--- src/rtl/pcpi_serial_bridge_pkg.sv ---
// Shared types and elaboration helpers for the PCPI pin-serial bridge.
package pcpi_bridge_pkg;

   // Bridge states; the capture half (IDLE/REL) lives in seg_handshake_rx,
   // the issue/response half (ISSUE/RESP/RESP_REL) in the top level.
   typedef enum logic [2:0] {
      IDLE,
      REL,
      ISSUE,
      RESP,
      RESP_REL
   } state_t;

   // Number of host segments per instruction/result word.
   function automatic int nseg(input int insn_w, input int seg_w);
      return insn_w / seg_w;
   endfunction

   // Width of a segment index register; at least one bit.
   function automatic int idx_w(input int insn_w, input int seg_w);
      return (insn_w / seg_w > 1) ? $clog2(insn_w / seg_w) : 1;
   endfunction

   // Timeout counter width, wide enough to hold TIMEOUT_CYC itself.
   function automatic int cnt_w(input int timeout_cyc);
      return $clog2(timeout_cyc + 1);
   endfunction

   // Instruction width must split evenly into segments.
   function automatic bit seg_fit(input int insn_w, input int seg_w);
      return (insn_w % seg_w) == 0;
   endfunction

endpackage

--- src/rtl/pcpi_serial_bridge_if.sv ---
// Host segment bus plus PCPI bus of the serial bridge.
interface pcpi_serial_bridge_if #(
   parameter int SEG_W  = 4,
   parameter int INSN_W = 32
);
   logic [SEG_W-1:0]  seg_in;
   logic              seg_valid;
   logic              seg_ack;
   logic              pcpi_valid;
   logic [INSN_W-1:0] pcpi_insn;
   logic              pcpi_ready;
   logic              pcpi_wr;
   logic              pcpi_wait;
   logic [INSN_W-1:0] pcpi_rd;
   logic [SEG_W-1:0]  rd_out;
   logic              rd_valid;
   logic              rd_ack;
   logic              busy;
   logic              err_timeout;

   // Bridge side.
   modport slave (
      input  seg_in, seg_valid, pcpi_ready, pcpi_wr, pcpi_wait, pcpi_rd, rd_ack,
      output seg_ack, pcpi_valid, pcpi_insn, rd_out, rd_valid, busy, err_timeout
   );

   // Host / co-processor side.
   modport master (
      output seg_in, seg_valid, pcpi_ready, pcpi_wr, pcpi_wait, pcpi_rd, rd_ack,
      input  seg_ack, pcpi_valid, pcpi_insn, rd_out, rd_valid, busy, err_timeout
   );
endinterface

--- src/rtl/pcpi_serial_bridge_rx.sv ---
// Four-phase segment capture: assembles the instruction LSB segment first.
module seg_handshake_rx
   import pcpi_bridge_pkg::*;
#(
   parameter int SEG_W  = 4,
   parameter int INSN_W = 32
) (
   input  logic              clk,
   input  logic              rst_n,
   input  logic              en,         // top is idle, capture allowed
   input  logic              seg_valid,
   input  logic [SEG_W-1:0]  seg_in,
   output logic              seg_ack,
   output logic [INSN_W-1:0] insn,
   output logic              first_cap,  // segment 0 captured this cycle
   output logic              last_rel,   // last segment released this cycle
   output logic              busy_nxt    // capture side non-idle next cycle
);
   localparam int IDX_W = idx_w(INSN_W, SEG_W);
   localparam logic [IDX_W-1:0] LAST = IDX_W'(nseg(INSN_W, SEG_W) - 1);

   state_t            state_q, state_d;
   logic [IDX_W-1:0]  idx_q, idx_d;
   logic [INSN_W-1:0] insn_q, insn_d;
   logic              ack_q, ack_d;

   // Next-state: capture once per high phase, advance index on release.
   always_comb begin
      state_d   = state_q;
      idx_d     = idx_q;
      insn_d    = insn_q;
      ack_d     = ack_q;
      first_cap = 1'b0;
      last_rel  = 1'b0;
      case (state_q)
         IDLE: begin
            if (en && seg_valid) begin
               insn_d[idx_q*SEG_W +: SEG_W] = seg_in;
               ack_d     = 1'b1;
               first_cap = (idx_q == '0);
               state_d   = REL;
            end
         end
         REL: begin
            if (!seg_valid) begin
               ack_d   = 1'b0;
               state_d = IDLE;
               if (idx_q == LAST) begin
                  idx_d    = '0;
                  last_rel = 1'b1;
               end else begin
                  idx_d = idx_q + 1'b1;
               end
            end
         end
         default: state_d = IDLE;
      endcase
      busy_nxt = (state_d != IDLE) || (idx_d != '0);
   end

   // State and capture registers.
   always_ff @(posedge clk or negedge rst_n) begin
      if (!rst_n) begin
         state_q <= IDLE;
         idx_q   <= '0;
         insn_q  <= '0;
         ack_q   <= 1'b0;
      end else begin
         state_q <= state_d;
         idx_q   <= idx_d;
         insn_q  <= insn_d;
         ack_q   <= ack_d;
      end
   end

   assign seg_ack = ack_q;
   assign insn    = insn_q;
endmodule

--- src/rtl/pcpi_serial_bridge.sv ---
// PCPI pin-serial bridge: serial instruction in, PCPI issue with timeout,
// serial result out.
module pcpi_serial_bridge
   import pcpi_bridge_pkg::*;
#(
   parameter int SEG_W       = 4,
   parameter int INSN_W      = 32,
   parameter int TIMEOUT_CYC = 16
) (
   input logic clk,
   input logic rst_n,
   pcpi_serial_bridge_if.slave bus
);
   localparam int IDX_W = idx_w(INSN_W, SEG_W);
   localparam int CNT_W = cnt_w(TIMEOUT_CYC);
   localparam logic [IDX_W-1:0] LAST   = IDX_W'(nseg(INSN_W, SEG_W) - 1);
   localparam logic [CNT_W-1:0] TO_MAX = CNT_W'(TIMEOUT_CYC - 1);

   if (!seg_fit(INSN_W, SEG_W)) begin : g_bad_width
      $error("INSN_W must be a multiple of SEG_W");
   end

   state_t            state_q, state_d;
   logic [CNT_W-1:0]  cnt_q, cnt_d;
   logic [IDX_W-1:0]  ridx_q, ridx_d;
   logic [INSN_W-1:0] res_q, res_d;
   logic              err_q, err_d;
   logic              pv_q, rv_q, busy_q;
   logic [SEG_W-1:0]  rd_out_q, rd_out_d;
   logic              first_cap, last_rel, rx_busy_nxt;

   seg_handshake_rx #(.SEG_W(SEG_W), .INSN_W(INSN_W)) u_rx (
      .clk       (clk),
      .rst_n     (rst_n),
      .en        (state_q == IDLE),
      .seg_valid (bus.seg_valid),
      .seg_in    (bus.seg_in),
      .seg_ack   (bus.seg_ack),
      .insn      (bus.pcpi_insn),
      .first_cap (first_cap),
      .last_rel  (last_rel),
      .busy_nxt  (rx_busy_nxt)
   );

   // Next-state: issue, timeout supervision and result serialisation.
   always_comb begin
      state_d = state_q;
      cnt_d   = cnt_q;
      ridx_d  = ridx_q;
      res_d   = res_q;
      err_d   = err_q;
      case (state_q)
         IDLE: begin
            if (first_cap) err_d = 1'b0;
            if (last_rel) state_d = ISSUE;
         end
         ISSUE: begin
            // ready takes priority over an expiry in the same cycle
            if (bus.pcpi_ready) begin
               cnt_d = '0;
               if (bus.pcpi_wr) begin
                  res_d   = bus.pcpi_rd;
                  state_d = RESP;
               end else begin
                  state_d = IDLE;
               end
            end else if (bus.pcpi_wait) begin
               cnt_d = '0;
            end else if (cnt_q == TO_MAX) begin
               cnt_d   = '0;
               err_d   = 1'b1;
               state_d = IDLE;
            end else begin
               cnt_d = cnt_q + 1'b1;
            end
         end
         RESP: begin
            if (bus.rd_ack) state_d = RESP_REL;
         end
         RESP_REL: begin
            if (!bus.rd_ack) begin
               if (ridx_q == LAST) begin
                  ridx_d  = '0;
                  state_d = IDLE;
               end else begin
                  ridx_d  = ridx_q + 1'b1;
                  state_d = RESP;
               end
            end
         end
         default: state_d = IDLE;
      endcase
      rd_out_d = (state_d == RESP) ? res_d[ridx_d*SEG_W +: SEG_W] : '0;
   end

   // FSM state register.
   always_ff @(posedge clk or negedge rst_n) begin
      if (!rst_n) state_q <= IDLE;
      else        state_q <= state_d;
   end

   // Datapath and registered outputs, all derived from next-state values.
   always_ff @(posedge clk or negedge rst_n) begin
      if (!rst_n) begin
         cnt_q    <= '0;
         ridx_q   <= '0;
         res_q    <= '0;
         err_q    <= 1'b0;
         pv_q     <= 1'b0;
         rv_q     <= 1'b0;
         busy_q   <= 1'b0;
         rd_out_q <= '0;
      end else begin
         cnt_q    <= cnt_d;
         ridx_q   <= ridx_d;
         res_q    <= res_d;
         err_q    <= err_d;
         pv_q     <= (state_d == ISSUE);
         rv_q     <= (state_d == RESP);
         busy_q   <= (state_d != IDLE) || (ridx_d != '0) || rx_busy_nxt;
         rd_out_q <= rd_out_d;
      end
   end

   assign bus.pcpi_valid  = pv_q;
   assign bus.rd_valid    = rv_q;
   assign bus.rd_out      = rd_out_q;
   assign bus.busy        = busy_q;
   assign bus.err_timeout = err_q;
endmodule
--- src/flat_wrapper.sv ---
// flat-port wrapper written by rule: the top's interface ports become plain ports
module pcpi_serial_bridge_flat import pcpi_bridge_pkg::*;
#(
   parameter int SEG_W       = 4,
   parameter int INSN_W      = 32,
   parameter int TIMEOUT_CYC = 16
)
  (clk, rst_n, bus_seg_in, bus_seg_valid, bus_pcpi_ready, bus_pcpi_wr, bus_pcpi_wait, bus_pcpi_rd, bus_rd_ack, bus_seg_ack, bus_pcpi_valid, bus_pcpi_insn, bus_rd_out, bus_rd_valid, bus_busy, bus_err_timeout);
  pcpi_serial_bridge_if #(.SEG_W(SEG_W), .INSN_W(INSN_W)) bus_i ();
  input logic clk;
  input logic rst_n;
  input wire logic [$bits(bus_i.seg_in)-1:0] bus_seg_in;
  input wire logic [$bits(bus_i.seg_valid)-1:0] bus_seg_valid;
  input wire logic [$bits(bus_i.pcpi_ready)-1:0] bus_pcpi_ready;
  input wire logic [$bits(bus_i.pcpi_wr)-1:0] bus_pcpi_wr;
  input wire logic [$bits(bus_i.pcpi_wait)-1:0] bus_pcpi_wait;
  input wire logic [$bits(bus_i.pcpi_rd)-1:0] bus_pcpi_rd;
  input wire logic [$bits(bus_i.rd_ack)-1:0] bus_rd_ack;
  output wire logic [$bits(bus_i.seg_ack)-1:0] bus_seg_ack;
  output wire logic [$bits(bus_i.pcpi_valid)-1:0] bus_pcpi_valid;
  output wire logic [$bits(bus_i.pcpi_insn)-1:0] bus_pcpi_insn;
  output wire logic [$bits(bus_i.rd_out)-1:0] bus_rd_out;
  output wire logic [$bits(bus_i.rd_valid)-1:0] bus_rd_valid;
  output wire logic [$bits(bus_i.busy)-1:0] bus_busy;
  output wire logic [$bits(bus_i.err_timeout)-1:0] bus_err_timeout;
  assign bus_i.seg_in = bus_seg_in;
  assign bus_i.seg_valid = bus_seg_valid;
  assign bus_i.pcpi_ready = bus_pcpi_ready;
  assign bus_i.pcpi_wr = bus_pcpi_wr;
  assign bus_i.pcpi_wait = bus_pcpi_wait;
  assign bus_i.pcpi_rd = bus_pcpi_rd;
  assign bus_i.rd_ack = bus_rd_ack;
  assign bus_seg_ack = bus_i.seg_ack;
  assign bus_pcpi_valid = bus_i.pcpi_valid;
  assign bus_pcpi_insn = bus_i.pcpi_insn;
  assign bus_rd_out = bus_i.rd_out;
  assign bus_rd_valid = bus_i.rd_valid;
  assign bus_busy = bus_i.busy;
  assign bus_err_timeout = bus_i.err_timeout;
  pcpi_serial_bridge #(.SEG_W(SEG_W), .INSN_W(INSN_W), .TIMEOUT_CYC(TIMEOUT_CYC)) u_core (.clk(clk), .rst_n(rst_n), .bus(bus_i));
endmodule
--- config.mk ---
export PLATFORM = ihp-sg13g2
export DESIGN_NAME = pcpi_serial_bridge_flat
export DESIGN_NICKNAME = d
export VERILOG_FILES = /design/src/rtl/pcpi_serial_bridge_pkg.sv /design/src/rtl/pcpi_serial_bridge_if.sv /design/src/rtl/pcpi_serial_bridge_rx.sv /design/src/rtl/pcpi_serial_bridge.sv /design/src/flat_wrapper.sv
export SDC_FILE = /design/constraint.sdc
export NUM_CORES = 1
export LEC_CHECK = 0
export ABC_AREA = 1
export BUFFER_PORTS_ARGS = -buffer_cell sg13g2_buf_1
export CAP_MARGIN = 15
export CORE_MARGIN = 24
export CORE_UTILIZATION = 50
export DETAILED_ROUTE_END_ITERATION = 7
export GPL_ROUTABILITY_DRIVEN = 0
export PLACE_DENSITY = 0.85
export SYNTH_ARGS = -nofsm -noshare
export SYNTH_HDL_FRONTEND = slang
export SYNTH_SLANG_ARGS = --single-unit
export TNS_END_PERCENT = 50
--- constraint.sdc ---
create_clock -name clk -period 1.2 [get_ports clk]
set_clock_uncertainty 0.15 [all_clocks]
set_input_delay 0.12 -clock clk [delete_from_list [all_inputs] [get_ports clk]]
set_output_delay 0.12 -clock clk [all_outputs]
set_load 0.1 [all_outputs]
* After elaboration in Yosys (flattened, before gate mapping)
Cells that the tools add are included.
** Storage, ports and cells
- Input bits :: 43
- Word-level logic and storage cells :: 90
- Bits in registers :: 90
- Output and inout bits :: 41
** Operators by class
- Shifts and indexed selects :: 3
- Reduce and logical (&&, ||, !) cells :: 16
- Equal/unequal tests :: 15
- Add/subtract/negate cells :: 4
- Muxes and demuxes :: 39
** Operators by type and width (number)
- $mux W32 :: 3
- $mux W3 :: 14
- $neg A5 Y34 :: 1
- $shift A4 B34 Y32 const A :: 1
- $shiftx A4 B34 Y32 :: 1
- $bwmux W32 :: 1
- $shiftx A32 B6 Y4 :: 1
- $mux W5 :: 3
- $eq A3 B2 Y1 const B :: 4
- $pmux W3 S4 :: 1
- $reduce_bool A3 Y1 :: 4
- $mux W1 :: 11
- $eq A3 B3 Y1 const B :: 3
- $logic_not A3 Y1 :: 3
- $ne A2 B2 Y1 const B :: 4
- $add A3 B1 Y3 const B :: 2
- $pmux W3 S2 :: 1
- $add A5 B1 Y5 const B :: 1
- $eq A5 B4 Y1 const B :: 1
- $reduce_and A5 Y1 :: 1
- $mux W2 :: 2
- $mux W4 :: 1
- $ne A2 B1 Y1 const B :: 2
- $pmux W1 S2 :: 2
- other kinds (6) :: 9

* Depth between registers and ports, before layout
Gate-level depths: netlist of the first run.
- Depth after elaboration :: 9
- Gate-level depth with buffers :: 13
- Depth with buffers taken out :: 11

* Hierarchy
From an unflattened synthesis of the first run, not the netlist that was laid out.
** Second synthesis, totals
- Cells, all modules :: 501
- Area, all modules :: 7638.6 sq um
** Modules (own cells, without submodules)
- pcpi_serial_bridge :: instances 1, seq. area each 2449.4 sq um, area an instance 4614.0 sq um, cells each 310
- seg_handshake_rx :: instances 1, seq. area each 1812.6 sq um, area an instance 3024.6 sq um, cells each 191

* Worst setup path after synthesis of the first run
Ideal clock, no wire load.
- Kind :: register to register
- From :: register u_core.bus.rd_valid (netlist name)
- To :: register u_core.rd_out_q[0] (netlist: u_core.bus.rd_out[0])
- Buffers on the path :: 0
- Cell stages (with the launch flop) :: 9
- Setup time :: 0.121 ns
- Period minus slack after synthesis :: 1.601 ns
- Data required time :: 0.929 ns
- Setup slack :: -0.401 ns
- Arrival :: 1.329 ns
- Cells stage by stage :: dfrbpq_1 nor3_2 nand2_1 xnor2_1 inv_4 a21oi_1 nand2_1 nand3_1 nor2b_1
** RTL lines
- end signal: assignment :: line pcpi_serial_bridge.sv:121 : rd_out_q <= rd_out_d;
- end: declaration :: line pcpi_serial_bridge.sv:29 : logic [SEG_W-1:0] rd_out_q, rd_out_d;

* Final worst setup path of the first run
- From :: register u_core.state_q[2]
- To :: register u_core.rd_out_q[0] (netlist: u_core.bus.rd_out[0])
** On the way
- Longest elaborated chain between the ends :: 6
- Elaborated cells on any way between the ends :: 16
- Classes of those cells :: eq/ne: 4; shift: 1; mux: 10; reduce/logical: 1
** RTL lines
- start: declaration :: line pcpi_serial_bridge.sv:23 : state_t state_q, state_d;
- start signal: assignment :: line pcpi_serial_bridge.sv:99 : else state_q <= state_d;
- branches (longest 5 deep; another with $mux W32)
- $mux W4 * :: line pcpi_serial_bridge.sv:93 : rd_out_d = (state_d == RESP) ? res_d[ridx_d*SEG_W +: SEG_W] : '0;
- net u_core.rd_out_d[0] :: line pcpi_serial_bridge.sv:29
Mark *: on every way through the listed nets, which the timed path passes.
A chain may end at the register's enable or synchronous reset.

==> impl_metrics.py, run 1 <==
metrics = {
    "timing": {
        "max_freq_mhz": 699,
        "slew_headroom_pct": 90.5,
        "rsz0062_at_grt": "true",
        "fin_ws_ns": -0.231,
        "fanout_violations": 1,
        "setup_viol": 38,
        "finalHoldViolCount": 0,
        "whs_ns": 0.0759,
        "min_period_ns": 1.43,
        "worstMarginPinSlew_ns": 0.237,
        "slew_viol_final": 0,
        "period_share_pct": 119,
    },
    "drt": {
        "vias": 3893,
        "drc": 0,
        "wl_metal4_um": 643,
        "wl_metal2_um": 8880,
        "drt_iter0_drc": 255,
        "wl_metal3_um": 6650,
        "wl_um": 16200,
        "wl_per_cell_um": 22.5,
        "ant_nets": 0,
        "highest_layer": "Metal5",
        "vias_per_cell": 5.40,
        "firstDrtPassIters": 4,
    },
    "finish": {
        "syn2layout_area_growth_pct": 37.5,
        "utilization_pct": 71.1,
        "num-nets-final": 757,
        "fillers": 618,
        "drive_above_1_share_pct": 16.1,
        "diodes": 0,
    },
    "power": {
        "p_per_area_nw_per_um2": 1260,
        "report.power.total_mw": 12.7,
        "vdd_drop_max_mv": 16.7,
        "leakagePower_nw": 339,
    },
    "die": {
        "dieArea_um2": 28600,
        "start_util_pct": 51.7,
        "tap_cells": 0,
        "core_um2": 14200,
        "std_cell_rows": 31,
        "chipHeight_um": 169,
        "ios": 84,
        "die_x_um": 169,
    },
    "placed_design": {
        "hpwlAfterDp_um": 12300,
        "portBuffers": 83,
    },
    "yosys": {
        "synth_most_common_cell": "nand2_1",
        "synth_sequential_area_ratio_pct": 58.1,
        "syn_area_per_cell_um2": 15.5,
        "synth_ff_type": "dfrbpq_1",
        "ys_seq_elements": 87,
        "synthMuxAreaShare_pct": 0,
        "synthTopCellsByCount": "nand2_1, dfrbpq_1, inv_1, nand2b_1, o21ai_1",
        "ys.warnings.count": 1,
        "synth_top_area_share_pct": 58.1,
        "syn_inst": 473,
        "synth_xor_area_share_pct": 0.594,
        "synthDistinctLibCells": 22,
        "synth-simple-area-share_pct": 25.2,
        "synth_area_um2": 7330,
        "synth-compound-area-share_pct": 8.26,
        "synth_area_leaders": "dfrbpq_1, nand2_1, nand2b_1",
        "synth_comb_area_leader": "simple AND/OR/NAND/NOR gates",
        "synth_nets": 516,
        "yosysTopAreaCell": "dfrbpq_1",
    },
    "cts": {
        "path_clk_slew_ns": 0.04,
        "cts_root_buf": "buf_4",
        "cts_tree": "done",
        "h-tree-depth": 4,
        "clk-insertion-delay-late_ns": 0.33,
        "cts.sinks": 87,
        "cts_inserted_buffers": 17,
        "cts_buffer_depth": 2,
    },
    "critical_path": {
        "crit_arrival_ns": 1.49,
        "path_common_cell": "nand3_1",
        "crit_fanout": 7,
        "crit_required_ns": 1.26,
        "worstPathCellList": "inv_4, nor3_2, nand3_1, buf_1, nand2_2, nand2_2, buf_8, nand2_1, nand3_1, nand3_1, nand2_1, nor2b_1",
        "slowest_stage": "dfrbpq_2",
        "criticalPathCategory": "flip-flop to flip-flop",
        "crit_path_start_kind": "flip-flop",
        "cp-end-kind": "flip-flop",
        "cpPeakStageDelay_ns": 0.21,
    },
    "hold_path": {
        "worstHoldPathType": "primary input to flip-flop",
    },
    "outcome": {
        "outcome": "finished with violations",
        "violations": "fanout limit, setup timing",
    },
    "grt": {
        "grt_pass1_vias": 4012,
        "grt_pass1_wl_um": 26100,
        "grt-ovfl-total": 0,
        "antenna_found_initial": 0,
        "grt_max_degree": 17,
        "globalRouteTotalUtil_pct": 7.96,
    },
    "flow_run": {
        "maxCapViolations": 0,
    },
}
[what timing repair did]
item / CTS / global route
pin swaps: 11 / 3
resized for setup: 14 / 7
endpoints found under the setup margin: 64 / 65
hold buffers: 42 / 0
setup buffers: 7 / 0
endpoints found under the hold margin: 76 / 0
gates cloned: 0 / 0
[path summary, 6_finish.rpt]
kind / cells after the start / start / slack [ns] / end
min reg2reg: 2 / u_core.cnt_q[4] / 0.13 / u_core.cnt_q[4]
max: 12 / u_core.state_q[2] / -0.23 / u_core.bus.rd_out[0]
min: 8 / bus_pcpi_wr / 0.08 / u_core.res_q[16]
max reg2reg: 12 / u_core.state_q[2] / -0.23 / u_core.bus.rd_out[0]
min in group asynchronous: 3 / rst_n / 0.34 / u_core.ridx_q[1]
max in group asynchronous: 4 / rst_n / 0.19 / u_core.res_q[0]
[final cells by class]
class | count | area (um^2) | share of cell area, %
clock inverter | 9 | 49.0 | 0.486
timing repair buffer | 234 | 2370 | 23.5
inverter | 79 | 448 | 4.44
multi-input combinational | 295 | 2560 | 25.4
clock buffer | 17 | 392 | 3.89
sequential | 87 | 4270 | 42.3
[worst max-delay path, delay by kind of cell, from the launching register on]
kind	cells	cell delay, ns
simple gates	9	0.69
flops	1	0.21
buf+inv	3	0.26
[layout by cell type, fill, tap and decap left out, types with 8 or more instances in the layout]
cell / netlist / routed
buf_1: 4 / 118
nand2_1: 104 / 96
inv_1: 75 / 84
dfrbpq_1: 87 / 84
buf_2: 5 / 59
nand2b_1: 47 / 47
o21ai_1: 45 / 45
dlygate4sd3_1: 0 / 42
nand3_1: 31 / 31
nor2_1: 26 / 25
buf_8: 1 / 24
a21oi_1: 19 / 17
nand2_2: 2 / 10
buf_4: 2 / 8
[power breakdown]
group,switching (mW),internal [mW]
sequential,0.357,5.61
clock,0.743,1.03
combinational,3.47,1.45
[state kept, by name, indices dropped and copies added, names as in the netlist]
| signal | flops |
|---|---|
| u_core.bus.busy | 1 |
| u_core.u_rx.insn | 32 |
| u_core.bus.pcpi_valid | 1 |
| u_core.u_rx.state_q | 1 |
| u_core.ridx_q | 3 |
| u_core.state_q | 2 |
| u_core.u_rx.seg_ack | 1 |
| u_core.u_rx.idx_q | 3 |
| u_core.bus.rd_valid | 1 |
| u_core.bus.rd_out | 4 |
| u_core.cnt_q | 5 |
| u_core.res_q | 32 |
| u_core.bus.err_timeout | 1 |
[layer usage]
layer	global-route usage, %	up-vias
Metal1	-	2034
Metal2	21.1	1744
Metal3	11.8	112
Metal4	0.0157	3
Metal5	0	-
[kinds of logic (layout without fill, tap and decap cells)]
| logic type | after synthesis | in the layout |
|---|---|---|
| AOI/OAI and AO/OA | 66 | 66 |
| xor gates and xnor gates | 3 | 3 |
| buffers and inverters | 91 | 339 |
| DFF | 87 | 87 |
| and+or+nand+nor | 226 | 226 |
[stage by stage]
step	cells	TNS (ns)	setup WS, ns	area (um^2)
CTS	721	-2.61	-0.211	10100
global placement	646	-2.68	-0.244	8820
floorplan	473	-4.81	-0.244	7350
finish	721	-2.97	-0.231	10100
detailed placement	646	-4.05	-0.309	8820
global route	721	-7.79	-0.347	10100
Power figures use the tool's default switching activity.
==> run 2, diff against run 1 <==
--- a/config.mk
+++ b/config.mk
@@ -9,10 +9,11 @@
 export BUFFER_PORTS_ARGS = -buffer_cell sg13g2_buf_1
 export CAP_MARGIN = 15
 export CORE_MARGIN = 24
-export CORE_UTILIZATION = 50
+export CORE_UTILIZATION = 42
+export CTS_CLUSTER_SIZE = 5
 export DETAILED_ROUTE_END_ITERATION = 7
 export GPL_ROUTABILITY_DRIVEN = 0
-export PLACE_DENSITY = 0.85
+export PLACE_DENSITY = 0.74
 export SYNTH_ARGS = -nofsm -noshare
 export SYNTH_HDL_FRONTEND = slang
 export SYNTH_SLANG_ARGS = --single-unit
==> impl_metrics.py, run 2 (synthesis results as in run 1) <==
metrics = {
    "die": {
        "dieArea_um2": 32500,
        "start_util_pct": 43.2,
        "ios": 84,
        "core_um2": 17000,
        "tap_cells": 0,
        "chipHeight_um": 180,
        "std_cell_rows": 34,
        "die_x_um": 180,
    },
    "timing": {
        "finalHoldViolCount": 0,
        "slew_headroom_pct": 89.6,
        "setup-tns-final_ns": -4.98,
        "worstMarginPinSlew_ns": 0.261,
        "fin_ws_ns": -0.237,
        "slew_viol_final": 0,
        "min_period_ns": 1.44,
        "rsz0062_at_grt": "true",
        "max_freq_mhz": 696,
        "period_share_pct": 120,
        "fanout_violations": 1,
        "setup_viol": 59,
    },
    "hold_path": {
        "worstHoldPathType": "primary input to async pin",
    },
    "drt": {
        "wl_metal2_um": 8950,
        "drt_iter0_drc": 169,
        "vias_per_cell": 5.26,
        "wl_um": 16100,
        "drc": 0,
        "ant_nets": 0,
        "firstDrtPassIters": 5,
        "wl_per_cell_um": 22.0,
        "vias": 3831,
        "highest_layer": "Metal4",
        "wl_metal4_um": 345,
        "wl_metal3_um": 6780,
    },
    "power": {
        "leakagePower_nw": 494,
        "report.power.total_mw": 12.8,
        "vdd_drop_max_mv": 11.8,
        "p_per_area_nw_per_um2": 1250,
    },
    "critical_path": {
        "crit_fanout": 7,
        "crit_arrival_ns": 1.51,
        "crit_path_start_kind": "flip-flop",
        "crit_required_ns": 1.27,
        "cp-end-kind": "flip-flop",
        "criticalPathCategory": "flip-flop to flip-flop",
    },
    "cts": {
        "cts_root_buf": "buf_4",
        "cts_tree": "done",
        "h-tree-depth": 4,
        "cts_inserted_buffers": 17,
        "cts_buffer_depth": 2,
        "cts.sinks": 87,
        "path_clk_slew_ns": 0.04,
        "clk-insertion-delay-late_ns": 0.34,
    },
    "grt": {
        "grt_pass1_vias": 3949,
        "globalRouteTotalUtil_pct": 6.80,
        "antenna_found_initial": 0,
        "grt_pass1_wl_um": 25800,
        "grt-ovfl-total": 0,
        "grt_max_degree": 17,
    },
    "placed_design": {
        "pre_cts_ws_ns": -0.280,
        "hpwlAfterDp_um": 12100,
        "dp_cells": 652,
        "place_area_um2": 8860,
        "portBuffers": 83,
    },
    "finish": {
        "seqCellArea_um2": 4270,
        "final_cell_mix": "buf_1, nand2_1, inv_1, dfrbpq_1, buf_2",
        "fillers": 898,
        "drive_above_1_share_pct": 16.7,
        "syn2layout_area_growth_pct": 39.2,
        "diodes": 0,
        "mostFrequentLayoutCell": "buf_1",
        "final_area_um2": 10200,
        "final_cells": 729,
        "num-nets-final": 765,
        "multi_input_area_um2": 2560,
    },
    "outcome": {
        "violations": "fanout limit, setup timing",
        "outcome": "finished with violations",
    },
    "flow_run": {
        "maxCapViolations": 0,
    },
}
-- run 2: metrics by stage --
| step | util, % | hold slack [ns] |
|---|---|---|
| finish | 60.2 | 0.0824 |
| global placement | 52.2 | 0.106 |
| floorplan | - | 0.0670 |
| global route | 60.2 | 0.0780 |
| CTS | 59.6 | 0.0939 |
| detailed placement | 52.2 | 0.107 |
-- run 2: layout make-up --
cell class	instances	area share (%)
Timing Repair Buffer	242	24.5
Clock inverter	9	0.480
Inverter	79	4.35
Sequential cell	87	41.8
Multi-Input combinational cell	295	25.1
Clock buffer	17	3.84
-- run 2: metal layers --
| layer | up-vias | track usage, % |
|---|---|---|
| Metal1 | 2050 | - |
| Metal2 | 1705 | 17.7 |
| Metal3 | 76 | 10.2 |
| Metal4 | 0 | 0.122 |
| Metal5 | - | 0 |
-- run 2: final timing paths --
| kind | start | to | slack (ns) | depth (start not counted) |
|---|---|---|---|---|
| worst max-delay path | u_core.state_q[2] | u_core.bus.rd_out[2] | -0.24 | 13 |
| worst min-delay path | rst_n | u_core.u_rx.insn[23] | 0.08 | 2 |
| worst max register to register | u_core.state_q[2] | u_core.bus.rd_out[2] | -0.24 | 13 |
| worst min register to register | u_core.cnt_q[4] | u_core.cnt_q[4] | 0.12 | 2 |
| max in group asynchronous | rst_n | u_core.u_rx.idx_q[1] | 0.61 | 3 |
| min in group clk | bus_pcpi_wr | u_core.bus.rd_valid | 0.11 | 7 |
-- run 2: where the power goes --
| part | switching [mW] | internal [mW] | total (mW) |
|---|---|---|---|
| Combinational | 3.47 | 1.59 | 5.05 |
| Clock | 0.767 | 1.03 | 1.80 |
| Sequential | 0.346 | 5.61 | 5.96 |
-- run 2: what timing repair did --
action                                 in CTS  in global routing
gates cloned                                0                  0
gates resized for setup                    15                 14
setup buffers                               9                  2
pin swaps                                  17                 11
setup endpoints to repair                  58                 62
endpoints found under the hold margin      78                  0
hold buffers                               40                  0
-- run 2: worst max-delay path: stages (launching register included) --
cell and delay (ns):
dfrbpq_2 0.20, buf_1 0.08, nor3_2 0.14, nand2_2 0.08
buf_4 0.10, inv_2 0.06, buf_2 0.10, nand2b_1 0.05
nand2_1 0.05, nand2_1 0.07, nand3_1 0.07, nand3_1 0.09
nand2_1 0.05, nor2b_1 0.04
==> run 3, diff against run 2 <==
--- a/config.mk
+++ b/config.mk
@@ -13,7 +13,7 @@
 export CTS_CLUSTER_SIZE = 5
 export DETAILED_ROUTE_END_ITERATION = 7
 export GPL_ROUTABILITY_DRIVEN = 0
-export PLACE_DENSITY = 0.74
+export PLACE_DENSITY = 0.67
 export SYNTH_ARGS = -nofsm -noshare
 export SYNTH_HDL_FRONTEND = slang
 export SYNTH_SLANG_ARGS = --single-unit
==> impl_metrics.py, run 3 (synthesis results as in run 1) <==
metrics = {
    "grt": {
        "grt_pass1_vias": 3862,
        "grt_pass1_wl_um": 24700,
        "grt_max_degree": 17,
        "globalRouteTotalUtil_pct": 6.54,
        "grt-ovfl-total": 0,
        "antenna_found_initial": 0,
    },
    "critical_path": {
        "crit_path_start_kind": "flip-flop",
        "crit_fanout": 6,
        "cp-end-kind": "flip-flop",
        "crit_required_ns": 1.28,
        "crit_arrival_ns": 1.51,
        "criticalPathCategory": "flip-flop to flip-flop",
        "rrSetupSlack_ns": -0.23,
    },
    "die": {
        "die_x_um": 180,
        "start_util_pct": 43.2,
        "tap_cells": 0,
        "chipHeight_um": 180,
        "ios": 84,
        "dieArea_um2": 32500,
        "core_um2": 17000,
        "std_cell_rows": 34,
    },
    "drt": {
        "firstDrtPassIters": 4,
        "drc": 0,
        "ant_nets": 0,
        "drt_iter0_drc": 148,
        "vias": 3745,
        "wl_um": 15500,
        "wl_per_cell_um": 21.6,
        "vias_per_cell": 5.22,
    },
    "cts": {
        "cts.sinks": 87,
        "cts_buffer_depth": 2,
        "clk-insertion-delay-late_ns": 0.34,
        "cts_tree": "done",
        "cts_root_buf": "buf_4",
        "path_clk_slew_ns": 0.04,
        "h-tree-depth": 4,
        "cts_inserted_buffers": 17,
    },
    "timing": {
        "slew_viol_final": 0,
        "min_period_ns": 1.43,
        "worstMarginPinSlew_ns": 0.225,
        "max_freq_mhz": 697,
        "period_share_pct": 120,
        "rsz0062_at_grt": "true",
        "setup_viol": 39,
        "finalHoldViolCount": 0,
        "slew_headroom_pct": 91.0,
        "fanout_violations": 1,
        "whs_ns": 0.0755,
        "fin_ws_ns": -0.234,
    },
    "finish": {
        "drive_above_1_share_pct": 17.0,
        "multi_input_area_um2": 2560,
        "syn2layout_area_growth_pct": 37.7,
        "seqCellArea_um2": 4270,
        "final_cell_mix": "buf_1, nand2_1, inv_1, dfrbpq_1, buf_2",
        "num-nets-final": 747,
        "mostFrequentLayoutCell": "buf_1",
        "utilization_pct": 59.5,
        "diodes": 0,
        "fillers": 912,
    },
    "power": {
        "report.power.total_mw": 12.7,
        "internal-power_mw": 8.19,
        "clkPwrFrac_pct": 14.7,
        "p_per_area_nw_per_um2": 1260,
        "leakagePower_nw": 498,
        "pwr-share-comb_pct": 38.6,
        "seq_power_share_pct": 46.7,
        "vdd_drop_max_mv": 16.2,
        "p_sw_share_pct": 35.5,
        "switchingPower_mw": 4.51,
    },
    "flow_run": {
        "maxCapViolations": 0,
    },
    "outcome": {
        "outcome": "finished with violations",
        "violations": "fanout limit, setup timing",
    },
    "placed_design": {
        "portBuffers": 83,
        "hpwlAfterDp_um": 12000,
    },
    "hold_path": {
        "worstHoldPathType": "primary input to flip-flop",
    },
}
run 3: changes by cell type in the layout (fill, tap and decap cells not counted):
| cell | change |
|---|---|
| buf_1 | -13 |
| nand2_1 | +2 |
| nand2_2 | -2 |
| nor2b_1 | -2 |
| nor2b_2 | +2 |
| buf_16 | -1 |
| buf_4 | +1 |
| dlygate4sd3_1 | +1 |
run 3: metrics by stage:
| step | TNS, ns | cells | cell area (um^2) | setup WS (ns) |
|---|---|---|---|---|
| finish | -2.89 | 717 | 10100 | -0.234 |
| global route | -9.28 | 717 | 10100 | -0.334 |
| CTS | -3.11 | 718 | 10000 | -0.237 |
| detailed placement | -3.54 | 643 | 8810 | -0.267 |
| global placement | -3.03 | 643 | 8810 | -0.190 |
| floorplan | -4.81 | 473 | 7350 | -0.244 |
run 3: what timing repair did:
item / 4_1_cts / 5_1_grt
hold buffers: 41 / 0
gates resized for setup: 13 / 12
hold endpoints to repair: 80 / 0
pin swaps: 10 / 7
cloned: 0 / 0
setup buffers: 2 / 1
endpoints found under the setup margin: 46 / 60
run 3: worst max-delay path, stage by stage, from the launching register on:
cell	delay, ns
dfrbpq_2	0.19
buf_4	0.07
nor3_2	0.14
buf_2	0.12
buf_2	0.07
nand4_1	0.10
nand2_2	0.09
buf_8	0.09
nand2b_1	0.07
nand2_2	0.05
nand3_1	0.07
nor2b_2	0.10
run 3: final timing paths:
| kind | from | to | cells past startpoint |
|---|---|---|---|
| worst max-delay path | u_core.state_q[1] | u_core.bus.rd_out[0] | 11 |
| worst min-delay path | bus_pcpi_wr | u_core.res_q[28] | 6 |
| worst max register to register | u_core.state_q[1] | u_core.bus.rd_out[0] | 11 |
| worst min register to register | u_core.cnt_q[4] | u_core.cnt_q[4] | 2 |
| max in group asynchronous | rst_n | u_core.u_rx.insn[12] | 4 |
| min in group asynchronous | rst_n | u_core.res_q[10] | 2 |
run 3: power groups by stage:
stage                     logic [mW]  clock network, mW  registers [mW]
after floorplan                 1.50                  0            7.81
after detailed placement        4.71                  0            5.98
after global routing            5.29               2.01            6.02
final                           4.90               1.87            5.93
after global placement          4.66                  0            5.95
after CTS                       4.88               1.90            5.94
run 3: area by class of cell:
type                            instances  area share [%]
Clock buffer                           23            4.31
Clock inverter                          9           0.485
Inverter                               79            4.40
Multi-Input combinational cell        295            25.3
Sequential cell                        87            42.3
Timing Repair Buffer                  224            23.2
run 3: routing by layer:
metal	wire (um)	vias up	GRT usage (%)	part of all wire [%]
Metal1	-	2014	-	-
Metal2	8500	1638	17.1	55
Metal3	6420	93	9.75	41
Metal4	583	0	0.176	3.8
Metal5	0	-	0	0
